<file path="config.mk">
export PLATFORM = asap7
export DESIGN_NAME = axi_rr_arb
export DESIGN_NICKNAME = d
export VERILOG_FILES = /design/src/rtl/axi_rr_arb.sv
export SDC_FILE = /design/constraint.sdc
export NUM_CORES = 1
export LEC_CHECK = 0
export ABC_AREA = 1
export CAP_MARGIN = 30
export CORE_AREA = 2 2 11.2 11.4
export CORNER = BC
export CTS_BUF_LIST = BUFx4_ASAP7_75t_R BUFx8_ASAP7_75t_R BUFx16f_ASAP7_75t_R
export CTS_CLUSTER_DIAMETER = 8
export DETAILED_ROUTE_END_ITERATION = 10
export DIE_AREA = 0 0 13.2 13.4
export DONT_BUFFER_PORTS = 1
export HOLD_SLACK_MARGIN = 12.0
export REMOVE_ABC_BUFFERS = 1
export SLEW_MARGIN = 20
export SYNTH_ARGS = -nofsm -noshare
export SYNTH_HDL_FRONTEND = slang
export SYNTH_SLANG_ARGS = --single-unit
</file>
<file path="constraint.sdc">
# times in ps, capacitances in fF
create_clock -name clk -period 240 [get_ports clk]
set_input_delay 24 -clock clk [delete_from_list [all_inputs] [get_ports clk]]
set_output_delay 24 -clock clk [all_outputs]
set_load 2 [all_outputs]
</file>
<file path="src/rtl/axi_rr_arb.sv">
// ============================================================================
// Module  : axi_rr_arb
// Brief   : Round-robin packet arbiter for one valid/ready beat channel; the
//           grant is held until the last beat of a packet is accepted.
//           Optional per-requester packet counters under AXI_ARB_STAT_EN.
// Revision: 1.0
// ============================================================================
`default_nettype none

module axi_rr_arb #(
    parameter int NREQ = 4,
    parameter int DW   = 64,
    parameter int IDW  = 2,
    parameter int CW   = 16
) (
    input  logic                 clk,
    input  logic                 rst,
    input  logic [NREQ*DW-1:0]   req_data,
    input  logic [NREQ-1:0]      req_valid,
    input  logic [NREQ-1:0]      req_last,
    output logic [NREQ-1:0]      req_ready,
    output logic [DW-1:0]        s_data,
    output logic                 s_valid,
    output logic                 s_last,
    input  logic                 s_ready,
    output logic [IDW-1:0]       grant_id,
`ifdef AXI_ARB_STAT_EN
    input  logic                 stat_clr,
    output logic [NREQ*CW-1:0]   pkt_cnt,
`endif
    output logic                 busy
);

    typedef enum logic [0:0] {
        ST_IDLE  = 1'b0,
        ST_GRANT = 1'b1
    } state_t;

    state_t         state_q, state_d;
    logic [IDW-1:0] grant_q, grant_d;
    logic [IDW-1:0] ptr_q,   ptr_d;

    logic [DW-1:0]  w_data [NREQ];
    logic           w_found;
    logic [IDW-1:0] w_pick;
    logic [IDW-1:0] w_cand;
    int             w_idx;
    logic           w_xfer;
    logic           w_last_xfer;

    for (genvar i = 0; i < NREQ; i++) begin : g_unpack
        assign w_data[i] = req_data[i*DW +: DW];
    end

    // Search starts just after the last winner, so the latest finisher ranks lowest.
    always_comb begin
        w_found = 1'b0;
        w_pick  = '0;
        w_idx   = 0;
        w_cand  = '0;
        for (int k = 1; k <= NREQ; k++) begin
            w_idx = int'(ptr_q) + k;
            if (w_idx >= NREQ) begin
                w_idx = w_idx - NREQ;
            end
            w_cand = IDW'(w_idx);
            if (!w_found && req_valid[w_cand]) begin
                w_found = 1'b1;
                w_pick  = w_cand;
            end
        end
    end

    always_comb begin
        req_ready = '0;
        s_data    = '0;
        s_valid   = 1'b0;
        s_last    = 1'b0;
        if (state_q == ST_GRANT) begin
            s_data              = w_data[grant_q];
            s_valid             = req_valid[grant_q];
            s_last              = req_last[grant_q];
            req_ready[grant_q]  = s_ready;
        end
    end

    assign w_xfer      = s_valid & s_ready;
    assign w_last_xfer = w_xfer & s_last;
    assign grant_id    = grant_q;
    assign busy        = (state_q == ST_GRANT);

    always_comb begin
        state_d = state_q;
        grant_d = grant_q;
        ptr_d   = ptr_q;
        case (state_q)
            ST_IDLE: begin
                if (w_found) begin
                    grant_d = w_pick;
                    state_d = ST_GRANT;
                end
            end
            ST_GRANT: begin
                if (w_last_xfer) begin
                    ptr_d   = grant_q;
                    state_d = ST_IDLE;
                end
            end
            default: state_d = ST_IDLE;
        endcase
    end

    always_ff @(posedge clk or posedge rst) begin
        if (rst) begin
            state_q <= ST_IDLE;
            grant_q <= '0;
            ptr_q   <= IDW'(NREQ - 1);
        end else begin
            state_q <= state_d;
            grant_q <= grant_d;
            ptr_q   <= ptr_d;
        end
    end

`ifdef AXI_ARB_STAT_EN
    for (genvar i = 0; i < NREQ; i++) begin : g_cnt
        logic [CW-1:0] cnt_q;

        // Clear takes precedence over a coincident packet completion.
        always_ff @(posedge clk or posedge rst) begin
            if (rst) begin
                cnt_q <= '0;
            end else if (stat_clr) begin
                cnt_q <= '0;
            end else if (w_last_xfer && (grant_q == IDW'(i))) begin
                cnt_q <= cnt_q + CW'(1);
            end
        end

        assign pkt_cnt[i*CW +: CW] = cnt_q;
    end
`endif

endmodule

`default_nettype wire
</file>
# Word-level counts from Yosys, hierarchy flattened
# Cells that the tools add are included.
[classes]
addsub = 8
order_cmp = 11
muxes = 36
bitwise = 5
reduce_logical = 9
[ops]
columns = ["operator", "n"]
rows = [
  ["64-bit two-way mux", 3],
  ["64-bit binary-select mux with 2-bit select", 1],
  ["2-bit two-way mux", 8],
  ["2-bit by 3-bit < comparator with 1-bit output, second input constant", 5],
  ["1-bit two-way mux", 15],
  ["1-bit binary-select mux with 2-bit select", 6],
  ["3-bit >= comparator, second input constant", 4],
  ["2-bit by 1-bit subtractor with 2-bit output, second input constant", 4],
  ["2-bit by 2-bit adder with 3-bit output, second input constant", 2],
  ["2-bit by 3-bit adder with 4-bit output, second input constant", 1],
  ["4-bit AND", 1],
  ["4-bit by 3-bit >= comparator with 1-bit output, second input constant", 1],
  ["1-bit logical AND", 4],
  ["4-bit two-way mux", 1],
  ["2-bit AND reduction", 2],
  ["2-bit by 1-bit adder with 3-bit output, second input constant", 1],
  ["1-bit zero test", 3],
  ["2-bit NOT with 3-bit output", 1],
  ["1-bit AND", 2],
  ["1-bit demux with 2-bit select", 1],
  ["2-bit by 1-bit >= comparator with 1-bit output, second input constant", 1],
  ["1-bit one-hot mux with 2 select lines", 1],
  ["1-bit NOT", 1],
]
[totals]
ff_bits = 5
out_inout_bits = 73

# Logic depth before layout (Yosys ltp)
# Gate-level depths: netlist (run 1).
[logic_depth]
depth_word = 17
depth_mapped = 10

# Worst setup path after synthesis (run 1)
# No wires, ideal clock.
[synth_timing]
path_type = "flip-flop to output port"
startpoint = "register grant_q[0] (netlist: grant_id[0])"
endpoint = "output s_data[10]"
t_arrival_ps = 165.5
required_time_ps = 216.0
path_slack_ps = 50.5
path_stages_with_launch = 7
path_buffers = 2
cell_sequence = "DFFASRHQNx1 -> INVx4 -> NOR2x1 -> BUFx3 -> BUFx2 -> AO22x1 -> OA21x2"
[synth_via]
elab_chain_len = 5
[synth_lines]
columns = ["element", "line_no", "text"]
rows = [
  ["from (decl)", "40", "logic [IDW-1:0] grant_q, grant_d;"],
  ["from (signal assigned)", "120", "grant_q <= grant_d;"],
  ["2-bit NOT with 3-bit output (not written as such)", "80", "s_data = w_data[grant_q];"],
  ["64-bit binary-select mux with 2-bit select", "80", ""],
  ["64-bit two-way mux (not written as such) (2 in a row)", "80", ""],
  ["64-bit two-way mux", "79", "if (state_q == ST_GRANT) begin"],
  ["to (decl)", "22", "output logic [DW-1:0] s_data,"],
]
# No other way between the ends. The select of a mux whose other input is x is not followed.

# Worst setup path after layout (run 1)
[layout_timing]
startpoint = "register grant_q[1] (netlist: grant_id[1])"
endpoint = "output s_data[23]"
# Same word-level chain as after synthesis.

==> results.toml, run 1 <==
[synth]
synthCells = 327
synth.avg_cell_area_um2 = 0.1134
ys_ff_latch = 5
yosysUniqueCellTypes = 27
async_flop_share_pct = 100.0
yosys_warnings = 1
ys_seq_area_share_pct = 5.112
synthFlopType = "DFFASRHQNx1"
syn_area_um2 = 37.08

[setup_path]
timing.rr.end = "busy$_DFF_PP0_"
critPathRequiredTime_ps = 216
regToRegSetupSlack_ps = 32
cp_max_fo = 36
path_class = "reg2out"
start_kind = "flip-flop"
r2r-start = "grant_id[1]$_DFFE_PP0P_"
ff2ff_path_depth = 8
critical_path_arrival_ps = 213
end_kind = "output port"

[global_routing]
grt_overflow = 0
grt_usage_pct = 11.21
first_global_vias = 3384
grt_max_degree = 48
grt_pass1_wl_um = 2449

[timing]
report.final.slew_viol_count = 0
slew_headroom_pct = 79.62
fin_crit_sh_pct = 98.71
max_slew.worst_pin.slew_ps = 65.20
fin_crit_ps = 236.9
fin_worst_skew_ps = 0.7674
hold_violations = 0
timing.fmax_mhz = 4221
finalSetupViolations = 0
fin_setup_tns_ps = 0
worst_slack_ps = 3.104

[detailed_routing]
dr.pass1.iters = 4
drt-wirelength-per-cell_um = 4.697
via_per_inst = 9.538
m3_length_um = 583
m2_length_um = 436
drc = 0
dr_wl_m4_um = 524
drt-initial-drc-count = 91
antenna_left = 0
drt-total-wl_um = 1799
via_count = 3653

[clock_tree]
clockBufferDepth = 2
clk-insertion-delay-late_ps = 34
cts_buffers = 3
cts_sinks = 5
cts_tree = "done"
h-tree-depth = 1
cts_root_buf = "BUFx4"
clk_pin_slew_ps = 8

[floorplan]
die_h_um = 13.40
ios = 340
coreArea_um2 = 83.78
placementRows = 34
start_util_pct = 44.26
die_w_um = 13.20
dieArea_um2 = 176.9

[power_and_ir_drop]
p_int_w = 0.0007965
ir_drop_uv = 8346
p_comb_share_pct = 92.1
leakage_nw = 19.30
p_sw_w = 0.0009131
switching_share_pct = 53.41
power_density_nw_per_um2 = 44130
clkPwrFrac_pct = 3.1
power_frac_seq_pct = 4.8

[layout]
antenna_cells = 0
mostFrequentLayoutCell = "AO22x1"
layout.cells.non_filler = 383
synthToLayoutAreaGrowth_pct = 4.483
final_net_count = 583
final_cell_mix = "125 x AO22x1, 64 x OA21x2, 20 x NAND2x1"
drive_gt1_share_pct = 34.92

[job]
maxCapViolations = 0

[place]
port_buffers = 0
place_inst = 374
gp_congestion = 0.5964
pre_cts_slack_ps = 42.39
post-dp-hpwl_um = 1593

[hold_path]
hold_path_startpoint = "s_ready"
holdCritPathClass = "in2reg"
hold_depth = 4
hold_end = "ptr_q[0]$_DFFE_PP1P_"

[outcome]
status = "completed"
[power by group through the flow]
| stage | sequential (W) | clock [W] | combinational, W |
|---|---|---|---|
| floorplan | 0.0000980 | 0 | 0.00137 |
| global placement | 0.0000846 | 0 | 0.00154 |
| detailed placement | 0.0000845 | 0 | 0.00154 |
| CTS | 0.0000841 | 0.0000525 | 0.00155 |
| global route | 0.0000839 | 0.0000542 | 0.00165 |
| finish | 0.0000824 | 0.0000522 | 0.00157 |
[area by class of cell]
| cell class | count | area (um^2) |
|---|---|---|
| fillers | 426 | 45.04 |
| multi-input cells | 266 | 31.33 |
| well taps | 68 | 1.983 |
| repair buffers | 18 | 1.968 |
| flip-flops and latches | 5 | 1.895 |
| inverters | 17 | 0.9331 |
| clock buffers | 4 | 0.4082 |
| tie cells | 5 | 0.2187 |
[layer usage]
metal,track usage (%),vias to the layer above,share of wire (%)
M5,7.911,0,14
M4,15.44,179,29
M3,16.02,529,32
M6,0,0,0
M1,-,1245,-
M7,0,-,0
M2,17.78,1700,24
[metrics by stage]
step                      total power (W)  util (%)  hold slack, ps  area (um^2)
after floorplan                  0.001472         -           21.69        34.15
after global placement           0.001622     44.85           20.94        37.57
after detailed placement         0.001628     44.85           21.04        37.57
after CTS                        0.001683     45.60           12.24        38.20
after global routing             0.001790     46.24           12.87        38.74
final                            0.001710     46.24           11.90        38.74
[timing repair]
| action | CTS | global route |
|---|---|---|
| setup buffers | 0 | 2 |
| setup endpoints to repair | 0 | 19 |
| gates resized for setup | 0 | 8 |
| hold buffers | 3 | 0 |
| hold endpoints to repair | 5 | 0 |
[cell usage after synthesis, types with 5 or more instances]
library cell,number,area [um^2]
INVx1,10,0.4374
NAND2x2,5,0.7290
NAND2x1,20,1.750
BUFx2,33,2.406
AO22x1,128,16.80
OA21x2,64,6.532
DFFASRHQNx1,5,1.895
NOR2x1,17,1.487
OAI21x1,9,1.050
[state kept, by name (all words and copies together) (netlist names)]
signal	cells
grant_id	2
busy	1
ptr_q	2
[worst max-delay path: stages (launching register included)]
cell and delay (ps):
DFFASRHQNx1 62, NOR2x2 25, BUFx3 31, AO22x2 27, OA21x2 21
[worst max path at each step]
stage,start,end,slack [ps],cells after the start
global placement,grant_id[0]$_DFFE_PP0P_,s_data[8],43,4
global route,grant_id[1]$_DFFE_PP0P_,s_data[23],-0.5,4
finish,grant_id[1]$_DFFE_PP0P_,s_data[23],3,4
detailed placement,grant_id[0]$_DFFE_PP0P_,s_data[8],42,4
floorplan,busy$_DFF_PP0_,grant_id[1]$_DFFE_PP0P_,-46,5
CTS,grant_id[0]$_DFFE_PP0P_,s_data[8],7,4
[logic make-up after synthesis]
family          synth area share, %
compound gates                69.05
buf+inv                       10.85
simple gates                  14.43
flops                         5.112
xor+xnor                     0.4326
other cells                  0.1180
Power figures use the tool's default switching activity.
==> run 2, diff against run 1 <==
--- a/config.mk
+++ b/config.mk
@@ -7,12 +7,12 @@
 export LEC_CHECK = 0
 export ABC_AREA = 1
 export CAP_MARGIN = 30
-export CORE_AREA = 2 2 11.2 11.4
+export CORE_AREA = 2 2 11.8 12
 export CORNER = BC
 export CTS_BUF_LIST = BUFx4_ASAP7_75t_R BUFx8_ASAP7_75t_R BUFx16f_ASAP7_75t_R
 export CTS_CLUSTER_DIAMETER = 8
 export DETAILED_ROUTE_END_ITERATION = 10
-export DIE_AREA = 0 0 13.2 13.4
+export DIE_AREA = 0 0 13.8 14
 export DONT_BUFFER_PORTS = 1
 export HOLD_SLACK_MARGIN = 12.0
 export REMOVE_ABC_BUFFERS = 1
==> run 2 against run 1 <==
Clock power barely moved. Flip-flop and latch count stayed put. Highest routed layer unchanged. Die area rose by 9.2%. Critical path depth increased by 1. Register-to-register slack gained 17 ps. Non-clock buffer count decreased by 1. Global-route usage is 1.2 points lower. Sequential share of layout area about the same. Critical endpoint unchanged.
==> results.toml, run 2 (synthesis results as in run 1) <==
[timing]
hold_violations = 0
timing.fmax_mhz = 4299
finalSetupViolations = 0
rsz0062_at_grt = "no"
max_slew.worst_pin.slew_ps = 60.62
report.final.slew_viol_count = 0
fin_crit_sh_pct = 96.92
slew_headroom_pct = 81.06
fin_worst_skew_ps = 0.9124
fin_crit_ps = 232.6

[floorplan]
start_util_pct = 39.24
dieArea_um2 = 193.2
coreArea_um2 = 94.48
die_w_um = 13.80
placementRows = 36
die_h_um = 14
ios = 340

[setup_path]
cp_max_fo = 34
endpoint = "s_data[23]"
cp_cell_sequence = "BUFx3, NOR2x1, BUFx4f, AO22x1, OA21x2"
start_kind = "flip-flop"
critPathRequiredTime_ps = 216
regToRegSetupSlack_ps = 50
critPathMaxStageDelay_ps = 47
end_kind = "output port"
timing.rr.end = "grant_id[1]$_DFFE_PP0P_"
ff2ff_path_depth = 10
crit_slowest_cell = "DFFASRHQNx1"
path_class = "reg2out"
r2r-start = "ptr_q[0]$_DFFE_PP1P_"
critical_path_arrival_ps = 209
startpoint = "grant_id[1]$_DFFE_PP0P_"

[power_and_ir_drop]
ir_drop_uv = 10220
power_density_nw_per_um2 = 43420
switching_share_pct = 53.76
clkPwrFrac_pct = 3.1
p_comb_share_pct = 91.9
leakage_nw = 18.75
power_frac_seq_pct = 5.0
p_sw_w = 0.0008975
p_int_w = 0.0007718
total_power_w = 0.001669

[layout]
antenna_cells = 0
drive_gt1_share_pct = 33.44
mostFrequentLayoutCell = "AO22x1"
final_cell_mix = "128 x AO22x1, 64 x OA21x2, 20 x NAND2x1"
fill_cells = 452
final_net_count = 582
final_cell_area_um2 = 38.45
synthToLayoutAreaGrowth_pct = 3.696

[place]
gp_congestion = 0.5711
post-dp-hpwl_um = 1584
dpl_cell_area_um2 = 37.40
port_buffers = 0

[detailed_routing]
dr.pass1.iters = 4
drt-initial-drc-count = 62
antenna_left = 0
drt-wirelength-per-cell_um = 4.570
drt-total-wl_um = 1764
via_count = 3623
via_per_inst = 9.386
drc = 0

[global_routing]
grt_usage_pct = 10.06
grt_overflow = 0
grt_max_degree = 35
first_global_vias = 3401
grt_pass1_wl_um = 2423

[clock_tree]
cts_sinks = 5
clockBufferDepth = 2
clk_pin_slew_ps = 9
cts_tree = "done"
h-tree-depth = 1
cts_root_buf = "BUFx4"
clk-insertion-delay-late_ps = 34
cts_buffers = 3

[outcome]
status = "completed"

[hold_path]
holdCritPathClass = "in2async"

[job]
maxCapViolations = 0
## run 2: cell types whose count changed in the layout (fill, tap and decap cells not counted), sizes merged
cell,before,now
BUF,22,21
## run 2: timing repair
action,CTS,global route
setup endpoints to repair,21,62
hold buffers,4,0
endpoints found under the hold margin,6,0
setup buffers,1,1
pin swaps,0,1
gates resized for setup,1,4
cloned,0,0
## run 2: final cells by class
cell class	instances	area, um^2	area share, %
timing repair buffer	17	1.720	4.475
inverter	17	0.9331	2.427
tap	72	2.100	5.461
clock buffer	4	0.4082	1.062
tie	5	0.2187	0.5688
sequential	5	1.895	4.930
multi-input combinational	266	31.17	81.08
## run 2: worst min-delay path by stage
stage                     startpoint                      end
final                            rst  grant_id[0]$_DFFE_PP0P_
after global routing             rst  grant_id[0]$_DFFE_PP0P_
after CTS                        rst  grant_id[0]$_DFFE_PP0P_
after detailed placement         rst  grant_id[0]$_DFFE_PP0P_
after global placement           rst  grant_id[0]$_DFFE_PP0P_
after floorplan                  rst           busy$_DFF_PP0_
## run 2: worst max-delay path: cells and delay by family, from the launching register on
kind,cells,cell delay (ps)
buffers and inverters,2,52
flip-flops,1,47
AND/OR/NAND/NOR,1,24
AO/OA/AOI/OAI,2,44
## run 2: stage by stage
stage | TNS [ps] | utilization [%] | instances | hold slack [ps] | setup WS, ps
floorplan | -770.1 | - | 293 | 21.69 | -46.07
global placement | 0 | 39.58 | 376 | 21.02 | 34.68
detailed placement | 0 | 39.58 | 376 | 20.97 | 34.19
CTS | 0 | 40.45 | 385 | 14.36 | 1.613
global route | 0 | 40.69 | 386 | 14.49 | 0.2661
finish | 0 | 40.69 | 386 | 13.92 | 7.394
## run 2: power by group through the flow
stage / Clock, W / Sequential [W] / Combinational [W]
final: 0.0000524 / 0.0000826 / 0.00153
after floorplan: 0 / 0.0000980 / 0.00137
after global routing: 0.0000549 / 0.0000839 / 0.00161
after detailed placement: 0 / 0.0000859 / 0.00152
after global placement: 0 / 0.0000854 / 0.00151
after CTS: 0.0000524 / 0.0000826 / 0.00153
## run 2: layer usage
metal | GRT usage, % | wire [um] | vias up
M1 | - | - | 1243
M2 | 16.40 | 458 | 1694
M3 | 15.84 | 588 | 524
M4 | 11.89 | 467 | 162
M5 | 6.747 | 249 | 0
M6 | 0 | 0 | 0
M7 | 0 | 0 | -
==> run 3, diff against run 2 <==
--- a/config.mk
+++ b/config.mk
@@ -5,14 +5,13 @@
 export SDC_FILE = /design/constraint.sdc
 export NUM_CORES = 1
 export LEC_CHECK = 0
-export ABC_AREA = 1
 export CAP_MARGIN = 30
-export CORE_AREA = 2 2 11.8 12
+export CORE_AREA = 2 2 13.5 13.7
 export CORNER = BC
 export CTS_BUF_LIST = BUFx4_ASAP7_75t_R BUFx8_ASAP7_75t_R BUFx16f_ASAP7_75t_R
 export CTS_CLUSTER_DIAMETER = 8
 export DETAILED_ROUTE_END_ITERATION = 10
-export DIE_AREA = 0 0 13.8 14
+export DIE_AREA = 0 0 15.5 15.7
 export DONT_BUFFER_PORTS = 1
 export HOLD_SLACK_MARGIN = 12.0
 export REMOVE_ABC_BUFFERS = 1
==> run 3 against run 2 <==
Global-route usage down 1.4 points. Clock skew down 0.35 ps. Die area up 26%. Register-to-register slack worse by 38 ps. Cell count up 45%. Flip-flop and latch count unchanged. Critical endpoint is now s_data[0]. Largest cell class unchanged.
==> results.toml, run 3 <==
[outcome]
status = "completed"

[power_and_ir_drop]
power_density_nw_per_um2 = 45430
leakage_nw = 38.57
ir_drop_uv = 8152

[timing]
fin_crit_sh_pct = 99.40
hold_violations = 0
rsz0062_at_grt = "yes"
timing.fmax_mhz = 4192
slew_headroom_pct = 62.32
max_slew.worst_pin.slew_ps = 120.6
hold_slack_ps = 12.51
worst_slack_ps = 1.444
fin_crit_ps = 238.6
fin_worst_skew_ps = 0.5645
finalSetupViolations = 0
report.final.slew_viol_count = 0

[detailed_routing]
via_per_inst = 8.422
drt-wirelength-per-cell_um = 3.594
drt-initial-drc-count = 105
antenna_left = 0
drc = 0
dr_wl_m4_um = 392
top_layer = "M5"
drt-total-wl_um = 2016
via_count = 4725
m2_length_um = 551
dr.pass1.iters = 4
m3_length_um = 743

[clock_tree]
h-tree-depth = 1
clk_pin_slew_ps = 8
cts_root_buf = "BUFx4"
clockBufferDepth = 2
cts_tree = "done"
cts_sinks = 5
cts_buffers = 3
clk-insertion-delay-late_ps = 33

[setup_path]
critPathMaxStageDelay_ps = 50
timing.rr.end = "ptr_q[0]$_DFFE_PP1P_"
end_kind = "output port"
critical_path_arrival_ps = 215
cp_max_fo = 66
critPathRequiredTime_ps = 216
path_class = "reg2out"
ff2ff_path_depth = 8
cp_cell_sequence = "INVx1, BUFx4f, OA211x2"
regToRegSetupSlack_ps = 12
crit_slowest_cell = "DFFASRHQNx1"
start_kind = "flip-flop"
r2r-start = "grant_id[0]$_DFFE_PP0P_"

[synth]
yosys_warnings = 1
syn_area_um2 = 45.43
async_flop_share_pct = 100.0
synthFlopType = "DFFASRHQNx1"
synthCells = 490
ys_seq_area_share_pct = 4.172
yosysMostFrequentCell = "AND2x2"
synth.avg_cell_area_um2 = 0.09272
ys_ff_latch = 5
synthTopCellsByArea = "AND2x2 25%, AO21x1 25%, OA211x2 17%, OR2x2 12%, BUFx2 7.5%"
synth_top_area_share_pct = 25.03
yosysUniqueCellTypes = 21
synth.largest_area_cell = "AND2x2"
synth.top_cells.by_count = "130 x AND2x2, 129 x AO21x1, 68 x OA211x2"

[floorplan]
coreArea_um2 = 129.8
placementRows = 42
start_util_pct = 35.00
die_w_um = 15.50
ios = 340
die_h_um = 15.70
dieArea_um2 = 243.4

[layout]
drive_gt1_share_pct = 62.89
fill_cells = 647
final_cell_mix = "129 x AO21x1, 102 x AND2x2, 68 x OA211x2"
synthToLayoutAreaGrowth_pct = 12.13
final_net_count = 745
mostFrequentLayoutCell = "AO21x1"
layout.cells.non_filler = 561
fin_util_pct = 39.24
antenna_cells = 0

[global_routing]
grt_usage_pct = 8.669
first_global_vias = 4441
grt_max_degree = 71
grt_overflow = 0
grt_pass1_wl_um = 2664

[place]
gp_congestion = 0.5763
port_buffers = 0
post-dp-hpwl_um = 1540
pre_cts_slack_ps = 20.76
place_inst = 537

[hold_path]
hold_path_startpoint = "req_valid[1]"
hold_end = "grant_id[1]$_DFFE_PP0P_"
hold_depth = 4
holdCritPathClass = "in2reg"

[job]
maxCapViolations = 0
[run 3: how the worst max path moves through the flow]
stage                                  startpoint  cells past startpoint                   end
final                     grant_id[1]$_DFFE_PP0P_                      3             s_data[0]
after global routing      grant_id[0]$_DFFE_PP0P_                      7            s_data[48]
after CTS                 grant_id[1]$_DFFE_PP0P_                      3            s_data[52]
after detailed placement  grant_id[0]$_DFFE_PP0P_                      6  ptr_q[0]$_DFFE_PP1P_
after global placement    grant_id[0]$_DFFE_PP0P_                      6  ptr_q[0]$_DFFE_PP1P_
after floorplan           grant_id[0]$_DFFE_PP0P_                      4             s_data[0]
[run 3: metal layers]
metal | GRT usage, % | vias to the layer above
M7 | 0 | -
M6 | 0 | 0
M5 | 7.579 | 0
M4 | 8.556 | 208
M3 | 14.18 | 582
M2 | 13.48 | 2265
M1 | - | 1670
[run 3: layout make-up]
type	instances	area, um^2	area share (%)
Inverter	15	0.6998	1.374
Multi-Input combinational cell	419	40.75	79.99
Clock buffer	4	0.4082	0.8014
Timing Repair Buffer	29	4.520	8.872
Tap cell	84	2.449	4.808
Sequential cell	5	1.895	3.721
Tie cell	5	0.2187	0.4293
[run 3: cell families (layout without fill, tap and decap cells)]
family	count (synthesis)	in the layout	share of synthesized area, %
flops	5	5	4.172
compound gates	207	207	45.12
other cells	1	5	0.09628
simple gates	212	212	40.98
buf+inv	65	48	9.628
[run 3: critical path, delay by kind of cell (launching register included)]
kind            cells  cell delay (ps)
compound gates      1               41
buf+inv             2               60
flops               1               50
[run 3: metrics by stage]
step / setup TNS (ps) / power (W) / cell area [um^2]
after floorplan: -37512 / 0.001710 / 41.89
after global placement: 0 / 0.002017 / 45.91
after detailed placement: 0 / 0.002034 / 45.91
after CTS: 0 / 0.002185 / 48.11
after global routing: -52.42 / 0.002405 / 50.94
final: 0 / 0.002314 / 50.94
[run 3: timing repair]
item,CTS,global route
hold buffers,7,0
resized for setup,1,41
pin swaps,0,29
setup buffers,6,1
gates cloned,2,5
hold endpoints to repair,7,0
setup endpoints to repair,54,64
[run 3: power breakdown]
| part | internal, W | leakage (nW) | switching (W) |
|---|---|---|---|
| Combinational | 0.00119 | 37.6 | 0.000995 |
| Clock | 0.0000393 | 0.304 | 0.0000126 |
| Sequential | 0.0000547 | 0.621 | 0.0000208 |
